$ cat config.mk
export PLATFORM = ihp-sg13g2
export DESIGN_NAME = epc_bus_frontend
export DESIGN_NICKNAME = d
export VERILOG_FILES = /design/src/rtl/epc_bus_frontend.sv
export SDC_FILE = /design/constraint.sdc
export NUM_CORES = 1
export LEC_CHECK = 0
export ABC_CLOCK_PERIOD_IN_PS = 1700
export BUFFER_PORTS_ARGS = -buffer_cell sg13g2_buf_2
export CAP_MARGIN = 40
export CORE_ASPECT_RATIO = 1.4
export CORE_UTILIZATION = 52
export CTS_CLUSTER_SIZE = 5
export DETAILED_ROUTE_END_ITERATION = 8
export PLACE_DENSITY = 0.82
export SYNTH_ARGS = -nofsm -noshare
export SYNTH_HDL_FRONTEND = slang
export SYNTH_SLANG_ARGS = --single-unit
$ cat constraint.sdc
create_clock -name clock_in -period 1.7 [get_ports clock_in]
set_clock_uncertainty 0.05 [all_clocks]
set_input_delay 0.34 -clock clock_in [delete_from_list [all_inputs] [get_ports clock_in]]
set_output_delay 0.34 -clock clock_in [all_outputs]
set_load 0.02 [all_outputs]
$ cat src/rtl/epc_bus_frontend.sv
// EPC host bus front end for the bus32 register bank.
// Synchronises the asynchronous EPC strobes, latches address/data/byte
// enables, issues one single-cycle register request per EPC access and
// returns read data plus a ready flag. An ack timeout keeps a hung
// register bank from stalling the host bus.
module epc_bus_frontend #(
  parameter int                   datawidth      = 32,
  parameter int                   addrwidth      = 8,
  parameter int                   sync_stages    = 2,
  parameter int                   timeout_cycles = 255,
  parameter logic [datawidth-1:0] timeout_data   = 32'hDEAD_BEEF
) (
  input  logic                 clock_in,
  input  logic                 reset_in,
  input  logic [31:0]          epc_addr_in,
  input  logic [datawidth-1:0] epc_data_in,
  input  logic [3:0]           epc_be_in,
  input  logic                 epc_cs_n_in,
  input  logic                 epc_wr_n_in,
  input  logic                 epc_rd_n_in,
  output logic [datawidth-1:0] epc_data_out,
  output logic                 epc_rdy_out,
  output logic [addrwidth-1:0] reg_addr_out,
  output logic [datawidth-1:0] reg_wdata_out,
  output logic [3:0]           reg_be_out,
  output logic                 reg_wr_out,
  output logic                 reg_rd_out,
  input  logic [datawidth-1:0] reg_rdata_in,
  input  logic                 reg_ack_in,
  output logic                 timeout_out,
  output logic                 proto_err_out
);

  typedef enum logic [1:0] {
    ST_IDLE     = 2'd0,
    ST_REQ      = 2'd1,
    ST_WAIT_ACK = 2'd2,
    ST_DONE     = 2'd3
  } state_t;

  localparam logic [15:0]          TO_LAST   = 16'(timeout_cycles - 1);
  localparam logic [datawidth-1:0] ZERO_DATA = {datawidth{1'b0}};

  // Strobe synchroniser chains; the last stage is the synced strobe.
  logic [sync_stages-1:0] r_cs_sync;
  logic [sync_stages-1:0] r_wr_sync;
  logic [sync_stages-1:0] r_rd_sync;
  logic                   w_cs_n;
  logic                   w_wr_n;
  logic                   w_rd_n;
  logic                   w_access;
  logic                   w_conflict;
  logic                   w_addr_unused;

  // Registered FSM state and outputs, with their next values.
  state_t                 r_state, w_state;
  logic [15:0]            r_cnt, w_cnt;
  logic                   r_is_read, w_is_read;
  logic                   r_proto_lock, w_proto_lock;
  logic [datawidth-1:0]   r_data, w_data;
  logic                   r_rdy, w_rdy;
  logic [addrwidth-1:0]   r_addr, w_addr;
  logic [datawidth-1:0]   r_wdata, w_wdata;
  logic [3:0]             r_be, w_be;
  logic                   r_wr, w_wr;
  logic                   r_rd, w_rd;
  logic                   r_timeout, w_timeout;
  logic                   r_proto_err, w_proto_err;

  assign w_cs_n        = r_cs_sync[sync_stages-1];
  assign w_wr_n        = r_wr_sync[sync_stages-1];
  assign w_rd_n        = r_rd_sync[sync_stages-1];
  assign w_access      = !w_cs_n && (w_wr_n != w_rd_n);
  assign w_conflict    = !w_cs_n && !w_wr_n && !w_rd_n;
  // Byte offset and upper address bits do not select a register word.
  assign w_addr_unused = ^{epc_addr_in[31:addrwidth+2], epc_addr_in[1:0]};

  // Shift the asynchronous strobes through the synchroniser chains (idle = 1).
  always_ff @(posedge clock_in) begin
    if (reset_in) begin
      r_cs_sync <= {sync_stages{1'b1}};
      r_wr_sync <= {sync_stages{1'b1}};
      r_rd_sync <= {sync_stages{1'b1}};
    end else begin
      r_cs_sync <= {r_cs_sync[sync_stages-2:0], epc_cs_n_in};
      r_wr_sync <= {r_wr_sync[sync_stages-2:0], epc_wr_n_in};
      r_rd_sync <= {r_rd_sync[sync_stages-2:0], epc_rd_n_in};
    end
  end

  // Next-state and next-output logic of the access FSM.
  always_comb begin
    w_state      = r_state;
    w_cnt        = r_cnt;
    w_is_read    = r_is_read;
    w_proto_lock = r_proto_lock;
    w_data       = r_data;
    w_rdy        = r_rdy;
    w_addr       = r_addr;
    w_wdata      = r_wdata;
    w_be         = r_be;
    w_wr         = 1'b0;
    w_rd         = 1'b0;
    w_timeout    = 1'b0;
    w_proto_err  = 1'b0;
    case (r_state)
      ST_IDLE: begin
        if (w_cs_n) begin
          w_proto_lock = 1'b0;
        end else if (r_proto_lock) begin
          // Conflicting strobes already seen in this cs assertion: wait for cs=1.
          w_proto_lock = 1'b1;
        end else if (w_conflict) begin
          w_proto_err  = 1'b1;
          w_proto_lock = 1'b1;
        end else if (w_access) begin
          w_addr    = epc_addr_in[addrwidth+1:2];
          w_wdata   = epc_data_in;
          w_be      = epc_be_in;
          w_is_read = !w_rd_n;
          w_wr      = !w_wr_n;
          w_rd      = !w_rd_n;
          w_state   = ST_REQ;
        end else begin
          w_state = ST_IDLE;
        end
      end
      ST_REQ: begin
        w_cnt = 16'd0;
        if (reg_ack_in) begin
          w_rdy   = 1'b1;
          w_data  = r_is_read ? reg_rdata_in : ZERO_DATA;
          w_state = ST_DONE;
        end else begin
          w_state = ST_WAIT_ACK;
        end
      end
      ST_WAIT_ACK: begin
        if (reg_ack_in) begin
          // An ack on the timeout cycle still wins.
          w_rdy   = 1'b1;
          w_data  = r_is_read ? reg_rdata_in : ZERO_DATA;
          w_state = ST_DONE;
        end else if (r_cnt == TO_LAST) begin
          w_timeout = 1'b1;
          w_rdy     = 1'b1;
          w_data    = r_is_read ? timeout_data : ZERO_DATA;
          w_state   = ST_DONE;
        end else begin
          w_cnt = r_cnt + 16'd1;
        end
      end
      ST_DONE: begin
        if (w_cs_n) begin
          w_rdy   = 1'b0;
          w_data  = ZERO_DATA;
          w_state = ST_IDLE;
        end else begin
          w_state = ST_DONE;
        end
      end
      default: begin
        w_state = ST_IDLE;
      end
    endcase
  end

  // Register FSM state and all outputs; reset aborts any access in flight.
  always_ff @(posedge clock_in) begin
    if (reset_in) begin
      r_state      <= ST_IDLE;
      r_cnt        <= 16'd0;
      r_is_read    <= 1'b0;
      r_proto_lock <= 1'b0;
      r_data       <= ZERO_DATA;
      r_rdy        <= 1'b0;
      r_addr       <= {addrwidth{1'b0}};
      r_wdata      <= ZERO_DATA;
      r_be         <= 4'd0;
      r_wr         <= 1'b0;
      r_rd         <= 1'b0;
      r_timeout    <= 1'b0;
      r_proto_err  <= 1'b0;
    end else begin
      r_state      <= w_state;
      r_cnt        <= w_cnt;
      r_is_read    <= w_is_read;
      r_proto_lock <= w_proto_lock;
      r_data       <= w_data;
      r_rdy        <= w_rdy;
      r_addr       <= w_addr;
      r_wdata      <= w_wdata;
      r_be         <= w_be;
      r_wr         <= w_wr;
      r_rd         <= w_rd;
      r_timeout    <= w_timeout;
      r_proto_err  <= w_proto_err;
    end
  end

  assign epc_data_out  = r_data;
  assign epc_rdy_out   = r_rdy;
  assign reg_addr_out  = r_addr;
  assign reg_wdata_out = r_wdata;
  assign reg_be_out    = r_be;
  assign reg_wr_out    = r_wr;
  assign reg_rd_out    = r_rd;
  assign timeout_out   = r_timeout;
  assign proto_err_out = r_proto_err;

endmodule

==> flow_summary.ini, run 1 <==
[setup_path]
rrSetupSlack_ps = 220
critPathCaptureType = flop
cp_slowest_cell = dfrbpq_1
r2r_end = epc_data_out[11]
cpMostUsedCell = nor4_2
regToRegStartpoint = r_cnt[0]
cp-start-kind = flop
cp_max_fo = 8
max_stage_delay_ps = 240
worst-endpoint-required_ps = 1830
crit_arrival_ps = 1610
rr_worst_depth = 7
critPathKind = flop to flop
worstPathCellList = nor4_2, and3_1, a21oi_1, buf_2, buf_8, nor4_2, a21o_1

[floorplanning]
die_x_um = 150
core_area_mm2 = 0.0181
row_count = 42
tap_cells = 0
start_util_pct = 52.8
die_area_mm2 = 0.0293
ios = 187
die_height_um = 196

[synthesis]
yosysSeqAreaShare_pct = 54.7
syn_avg_cell_area_um2 = 17.8
synth_comb_area_leader = simple AND/OR/NAND/NOR gates
synthCells = 537
yosysWarnings = 1
yosysUniqueCellTypes = 37
synth_seq_cells = 107
synth_area_mm2 = 0.00958
synthMuxAreaShare_pct = 2.27
synth_ff_type = dfrbpq_1
synthXorXnorAreaFrac_pct = 1.82
synth_compound_area_share_pct = 11.9
synthSimpleGateAreaFrac_pct = 23.4

[final_layout]
nFillCells = 839
n_antenna_cell = 0
fin_nets = 947
regArea_mm2 = 0.00524
fin_util_pct = 70.0
drive_gt1_share_pct = 25.9
layout_commonest_cell = buf_2
area_growth_syn_to_layout_pct = 32.4
final_cell_mix = buf_2 (168), dfrbpq_1 (107), tiehi (107)
multi_input_area_mm2 = 0.00378

[power_and_ir_drop]
p_sw_mw = 0.814
p_comb_share_pct = 3.3
p_clk_share_pct = 36.9
internal_power_mw = 4.91
p_sw_share_pct = 14.2
p_leak_nw = 421
pwr_density_cell_mw_per_mm2 = 452
power_frac_seq_pct = 59.8
worst_ir_drop_vdd_mv = 14.8

[cts]
clock_sinks = 107
cts.path.max_buffers = 2
postCtsSetupBuffers = 0
h-tree-depth = 4
cts_buffers = 17
clk_pin_slew_ps = 30
clk-insertion-delay-late_ps = 300
root_buffer = buf_8
cts_tree = built
cts_hold_buf = 0

[run_status]
outcome = finished, violations left
violations = max-fanout violations

[global_route]
grt_max_degree = 17
grt_antenna_before_repair = 0
grt_usage_pct = 9.30
overflow = 0
grt_pass1_wl_um = 31100
grt_pass1_vias = 4614

[sta]
finalSetupViolCount = 0
max-slew-margin-rel_pct = 87.9
fmax_mhz = 676
hold_ws_ps = 159
rsz0062_at_grt = false
period_share_pct = 87.1
min_period_ps = 1480
drv_slew = 0
tightest_slew_ps = 304
tns_ps = 0
hold_viol = 0
drv_fanout = 1

[min_path]
holdPathEnd = reg_wdata_out[30]
hp-start = epc_data_in[30]
hold_path_class = input port to flop
holdPathStages = 3

[detailed_routing]
drc_errors = 0
ant_nets = 0
totalWireLength_um = 19800
wl_per_cell_um = 23.5
wl_metal3_um = 8110
first_pass_iters = 5
metal4_length_um = 646
via_per_inst = 5.47
wl_metal2_um = 11100
drt_iter0_markers = 203
dr_total_vias = 4619

[place]
hpwl_um = 16200
gp_congestion = 0.567
io_buffers = 162

[flow_run]
drv_cap = 0
[through the flow]
step / cell area [um^2] / cells / setup WS (ps) / power [mW]
6_report: 12700 / 844 / 220 / 5.73
5_1_grt: 12700 / 844 / 109 / 5.89
4_1_cts: 12700 / 844 / 80.0 / 5.77
3_5_place_dp: 11900 / 822 / 88.1 / 3.64
3_3_place_gp: 11900 / 822 / 177 / 3.63
2_1_floorplan: 10400 / 643 / 528 / 3.54
[cell usage after synthesis (2+ instances only)]
master	instances	share of area, %
xor2_1	2	0.30
a21o_1	24	3.2
inv_1	10	0.57
nand2_1	95	7.2
o21ai_1	3	0.28
a221oi_1	3	0.45
nand3b_1	3	0.40
nand4_1	4	0.45
and3_1	2	0.27
dfrbpq_1	107	55
nor2_1	24	1.8
nand2_2	2	0.23
nor4_2	17	3.9
or2_1	9	0.85
buf_1	25	1.9
a21oi_1	52	4.9
and4_1	2	0.30
nor2b_2	2	0.27
a21oi_2	2	0.30
buf_4	7	1.1
nand2b_1	2	0.19
mux2_1	12	2.3
a22oi_1	23	2.6
nor3_1	9	0.85
buf_8	4	0.98
nor4_1	14	1.6
buf_2	14	1.3
nand3_1	3	0.28
nor2b_1	33	3.1
and2_1	12	1.1
xnor2_1	10	1.5
[registers in the layout, indices dropped and copies added (netlist names)]
name	count
epc_data_out	32
reg_wdata_out	32
r_cnt	16
reg_addr_out	8
reg_be_out	4
r_cs_sync	2
r_rd_sync	2
r_state	2
r_wr_sync	2
epc_rdy_out	1
proto_err_out	1
r_is_read	1
r_proto_lock	1
reg_rd_out	1
reg_wr_out	1
timeout_out	1
[worst max-delay path by stage]
stage	start	slack (ps)	cells past startpoint	to
after global placement	r_state[0]	180	7	reg_wdata_out[10]
after global routing	r_cnt[11]	110	7	epc_data_out[11]
after detailed placement	r_state[0]	90	7	reg_addr_out[0]
after floorplan	r_cnt[0]	530	8	epc_data_out[12]
final	r_cnt[0]	220	7	epc_data_out[11]
after CTS	r_state[0]	80	7	reg_addr_out[0]
[layer usage]
metal | track usage [%] | up-vias | share of wire (%)
Metal5 | 0 | - | 0
Metal4 | 0.0908 | 0 | 3.3
Metal3 | 12.9 | 128 | 41
Metal2 | 25.3 | 2065 | 56
Metal1 | - | 2426 | -
[worst max-delay path: cells and delay by family (launching register included)]
kind	cells	cell delay (ps)
DFF	1	240
and+or+nand+nor	3	530
buffers and inverters	2	280
AOI/OAI and AO/OA	2	250
[layout make-up]
type | instances | share of cell area (%)
clock buffers | 17 | 5.91
repair buffers | 229 | 16.2
clock inverters | 5 | 0.215
multi-input cells | 369 | 29.8
tie cells | 107 | 6.12
inverters | 10 | 0.429
flip-flops and latches | 107 | 41.3
[what timing repair did]
action | in CTS | in global routing
setup endpoints to repair | 0 | 6
hold endpoints to repair | 0 | 0
gates resized for setup | 0 | 1
[cells by family (layout without fill, tap and decap cells)]
logic type | count (synthesis) | in the layout
AND/OR/NAND/NOR | 237 | 237
XOR/XNOR | 12 | 12
multiplexers | 12 | 12
other | 1 | 107
AO/OA/AOI/OAI | 108 | 108
buffers and inverters | 60 | 261
flip-flops | 107 | 107
[power groups by stage]
stage,combinational [mW],clock (mW),sequential [mW]
2_1_floorplan,0.0765,0,3.46
3_3_place_gp,0.177,0,3.46
3_5_place_dp,0.182,0,3.46
4_1_cts,0.183,2.16,3.43
5_1_grt,0.210,2.25,3.43
6_report,0.189,2.11,3.43
(Power assumes the default switching activity.)
==> inputs of run 2 (changes only) <==
==> config.mk (replaced) <==
export PLATFORM = ihp-sg13g2
export DESIGN_NAME = epc_bus_frontend
export DESIGN_NICKNAME = d
export VERILOG_FILES = /design/src/rtl/epc_bus_frontend.sv
export SDC_FILE = /design/constraint.sdc
export NUM_CORES = 1
export LEC_CHECK = 0
export ABC_CLOCK_PERIOD_IN_PS = 1900
export BUFFER_PORTS_ARGS = -buffer_cell sg13g2_buf_2
export CAP_MARGIN = 40
export CORE_ASPECT_RATIO = 1.4
export CORE_UTILIZATION = 55
export CTS_CLUSTER_SIZE = 5
export DETAILED_ROUTE_END_ITERATION = 8
export PLACE_DENSITY = 0.86
export SYNTH_ARGS = -nofsm -noshare
export SYNTH_HDL_FRONTEND = slang
export SYNTH_SLANG_ARGS = --single-unit
==> constraint.sdc (replaced) <==
create_clock -name clock_in -period 1.9 [get_ports clock_in]
set_clock_uncertainty 0.05 [all_clocks]
set_input_delay 0.38 -clock clock_in [delete_from_list [all_inputs] [get_ports clock_in]]
set_output_delay 0.38 -clock clock_in [all_outputs]
set_load 0.02 [all_outputs]
==> run 2 against run 1 <==
Net effect: sequential cell count did not move; the run still ends with max-fanout violations unresolved; worst hold slack gained 47 ps; first-iteration DRC count grew 44%.
==> flow_summary.ini, run 2 (synthesis results as in run 1) <==
[sta]
hold_viol = 0
tightest_slew_ps = 453
drv_slew = 0
max-slew-margin-rel_pct = 82.0
finalSetupViolCount = 0
drv_fanout = 1
tns_ps = 0
period_share_pct = 80.9
rsz0062_at_grt = false
min_period_ps = 1540
fmax_mhz = 650

[setup_path]
r2r_end = reg_addr_out[3]
critPathCaptureType = flop
worst-endpoint-required_ps = 2000
crit_arrival_ps = 1640
cp-start-kind = flop
cpMostUsedCell = buf_1
critPathKind = flop to flop
rrSetupSlack_ps = 360
worstPathCellList = nor2_2, inv_1, nor4_1, buf_1, buf_2, buf_1, nand2_1, a21oi_1
cp_slowest_cell = dfrbpq_1
max_stage_delay_ps = 250
regToRegStartpoint = r_state[0]
cp_max_fo = 8
rr_worst_depth = 8

[place]
gp_congestion = 0.591
hpwl_um = 16000
io_buffers = 162

[floorplanning]
die_height_um = 191
core_area_mm2 = 0.0168
ios = 187
tap_cells = 0
die_x_um = 147
start_util_pct = 57.2
die_area_mm2 = 0.0280
row_count = 40

[run_status]
violations = max-fanout violations
outcome = finished, violations left

[detailed_routing]
ant_nets = 0
totalWireLength_um = 20100
via_per_inst = 5.45
first_pass_iters = 5
drt_iter0_markers = 293
drc_errors = 0
wl_per_cell_um = 23.9
dr_total_vias = 4566

[final_layout]
drive_gt1_share_pct = 25.2
n_antenna_cell = 0
area_growth_syn_to_layout_pct = 31.1
final_cell_mix = buf_2 (167), dfrbpq_1 (107), tiehi (107)
layout_commonest_cell = buf_2
nFillCells = 730
fin_nets = 941

[flow_run]
drv_cap = 0

[cts]
cts_tree = built
cts_hold_buf = 0
postCtsSetupBuffers = 0
root_buffer = buf_8
clk_pin_slew_ps = 30
clk-insertion-delay-late_ps = 290
h-tree-depth = 4
cts_buffers = 17
clock_sinks = 107
cts.path.max_buffers = 2
cts.repair.resized = 0

[global_route]
grt_pass1_vias = 4588
overflow = 0
grt_pass1_wl_um = 31000
grt_max_degree = 17
grt_antenna_before_repair = 0
grt_usage_pct = 9.73

[power_and_ir_drop]
worst_ir_drop_vdd_mv = 10.9
pwr_density_cell_mw_per_mm2 = 408
p_leak_nw = 343
finalPower_mw = 5.12

[min_path]
hp-start = epc_data_in[27]
hold_path_class = input port to flop
holdPathEnd = reg_wdata_out[27]
holdPathStages = 3
run 2: routing by layer:
layer   wire [um]  vias up  GRT usage, %  share of wire (%)
Metal1          -     2405             -                  -
Metal2      11600     2037          27.3                 58
Metal3       7730      122          13.2                 39
Metal4        714        2         0.132                3.6
Metal5         13        -             0              0.065
run 2: final cells by class:
type	instances	area, um^2	share of cell area [%]
clock buffers	17	749	5.97
repair buffers	223	1940	15.4
multi-input cells	369	3770	30.0
inverters	10	54.4	0.433
flip-flops and latches	107	5240	41.7
tie cells	107	777	6.18
clock inverters	5	27.2	0.217
run 2: worst max-delay path by stage:
stage,start,endpoint,depth (start not counted)
2_1_floorplan,reg_ack_in,epc_data_out[19],7
3_3_place_gp,reg_ack_in,epc_data_out[2],7
6_report,r_state[0],reg_addr_out[3],8
5_1_grt,r_cnt[11],epc_data_out[2],6
3_5_place_dp,reg_ack_in,epc_data_out[2],7
4_1_cts,r_cnt[0],epc_data_out[6],6
run 2: power breakdown:
part	internal [mW]	switching (mW)
combinational	0.0662	0.0956
clock	1.27	0.627
sequential	3.06	0.00672
total	4.39	0.729
run 2: stage by stage:
step / hold slack (ps) / worst slack, ps / util [%] / instances / area, um^2
final: 206 / 362 / 74.9 / 838 / 12600
after global routing: 184 / 260 / 74.9 / 838 / 12600
after CTS: 185 / 372 / 74.9 / 838 / 12600
after detailed placement: 225 / 285 / 70.3 / 816 / 11800
after global placement: 223 / 288 / 70.3 / 816 / 11800
after floorplan: 216 / 689 / - / 643 / 10400
run 2: worst max-delay path, delay by kind of cell, from the launching register on:
kind / cells / cell delay (ps)
buf+inv: 4 / 610
simple gates: 3 / 360
flops: 1 / 250
compound gates: 1 / 120
==> inputs of run 3 (changes only) <==
==> config.mk (replaced) <==
export PLATFORM = ihp-sg13g2
export DESIGN_NAME = epc_bus_frontend
export DESIGN_NICKNAME = d
export VERILOG_FILES = /design/src/rtl/epc_bus_frontend.sv
export SDC_FILE = /design/constraint.sdc
export NUM_CORES = 1
export LEC_CHECK = 0
export ABC_CLOCK_PERIOD_IN_PS = 1600
export BUFFER_PORTS_ARGS = -buffer_cell sg13g2_buf_2
export CAP_MARGIN = 40
export CORE_ASPECT_RATIO = 1.4
export CORE_UTILIZATION = 52
export CTS_CLUSTER_SIZE = 5
export DETAILED_ROUTE_END_ITERATION = 8
export PLACE_DENSITY = 0.82
export SYNTH_ARGS = -nofsm -noshare
export SYNTH_HDL_FRONTEND = slang
export SYNTH_SLANG_ARGS = --single-unit
==> constraint.sdc (replaced) <==
create_clock -name clock_in -period 1.6 [get_ports clock_in]
set_clock_uncertainty 0.05 [all_clocks]
set_input_delay 0.32 -clock clock_in [delete_from_list [all_inputs] [get_ports clock_in]]
set_output_delay 0.32 -clock clock_in [all_outputs]
set_load 0.02 [all_outputs]
==> run 3 against run 2 <==
Net effect: the flow still finishes with violations (max-fanout violations); critical endpoint is now epc_data_out[27]; largest cell class unchanged; worst hold slack lost 64 ps; cell count grew 0.95%; largest power group unchanged; global-route usage shrank 0.66 points; total power grew 19%.
==> flow_summary.ini, run 3 (synthesis results as in run 1) <==
[global_route]
grt_pass1_vias = 4640
grt_max_degree = 17
grt_usage_pct = 9.07
grt_antenna_before_repair = 0
overflow = 0
grt_pass1_wl_um = 30500

[floorplanning]
start_util_pct = 52.8
core_area_mm2 = 0.0181
die_x_um = 150
die_height_um = 196
tap_cells = 0
row_count = 42
ios = 187
die_area_mm2 = 0.0293

[power_and_ir_drop]
finalPower_mw = 6.09
pwr_density_cell_mw_per_mm2 = 482
p_leak_nw = 424
worst_ir_drop_vdd_mv = 8.54

[cts]
cts_tree = built
clk-insertion-delay-late_ps = 300
cts.repair.resized = 0
root_buffer = buf_8
cts_buffers = 17
h-tree-depth = 4
postCtsSetupBuffers = 0
clk_pin_slew_ps = 30
cts_hold_buf = 0
cts.path.max_buffers = 2
clock_sinks = 107

[sta]
drv_slew = 0
finalSetupViolCount = 0
min_period_ps = 1430
rsz0062_at_grt = false
drv_fanout = 1
max-slew-margin-rel_pct = 89.5
tightest_slew_ps = 264
fmax_mhz = 701
tns_ps = 0
period_share_pct = 89.2
hold_ws_ps = 142
worst_slack_ps = 173
hold_viol = 0

[min_path]
hold_path_class = input port to flop

[final_layout]
area_growth_syn_to_layout_pct = 32.0
layout_commonest_cell = buf_2
stdcell_area_mm2 = 0.0126
final_cell_mix = buf_2 (174), dfrbpq_1 (107), tiehi (107)
final_cells = 846
fin_nets = 949
drive_gt1_share_pct = 26.0
n_antenna_cell = 0
fin_util_pct = 69.7

[run_status]
outcome = finished, violations left
violations = max-fanout violations

[place]
pre_cts_ws_ps = 69.9
post_dp_cell_area_mm2 = 0.0119
place_inst = 824
hpwl_um = 16400
gp_congestion = 0.570
io_buffers = 162

[detailed_routing]
dr_total_vias = 4601
ant_nets = 0
via_per_inst = 5.44
drc_errors = 0
wl_per_cell_um = 23.5
first_pass_iters = 4
totalWireLength_um = 19900
drt_iter0_markers = 305

[setup_path]
critPathKind = flop to flop
crit_arrival_ps = 1550
cp_max_fo = 8
worst-endpoint-required_ps = 1730
critPathCaptureType = flop
cp-start-kind = flop

[flow_run]
drv_cap = 0
-- run 3: changes by cell type in the layout (fill, tap and decap cells not counted), sizes merged --
cell,before,now
buf,240,248
-- run 3: power breakdown --
part	switching, mW	total [mW]	internal [mW]
combinational	0.116	0.198	0.0817
clock	0.745	2.25	1.51
sequential	0.00812	3.64	3.63
-- run 3: metal layers --
| metal | GRT usage (%) | wire [um] |
|---|---|---|
| Metal5 | 0 | 14 |
| Metal4 | 0.0303 | 589 |
| Metal3 | 13.0 | 8140 |
| Metal2 | 24.3 | 11100 |
-- run 3: final timing paths --
kind | start | to | slack (ps) | cells past startpoint
worst max-delay path | r_state[0] | epc_data_out[27] | 170 | 6
worst min-delay path | epc_data_in[28] | reg_wdata_out[28] | 140 | 3
worst max register to register | r_state[0] | epc_data_out[27] | 170 | 6
worst min register to register | r_cs_sync[0] | r_cs_sync[1] | 240 | 1
-- run 3: cell type report --
type,instances,area (um^2)
Clock buffer,17,749
Clock inverter,5,27.2
Fill cell,853,5490
Inverter,10,54.4
Multi-Input combinational cell,369,3780
Sequential cell,107,5240
Tie cell,107,777
Timing Repair Buffer,231,2020
-- run 3: critical path, cell delays in order, from the launching register on --
cell	delay, ps
dfrbpq_1	270
inv_1	140
nor2_1	110
a21o_1	260
buf_1	270
nor4_2	90
a21o_1	120
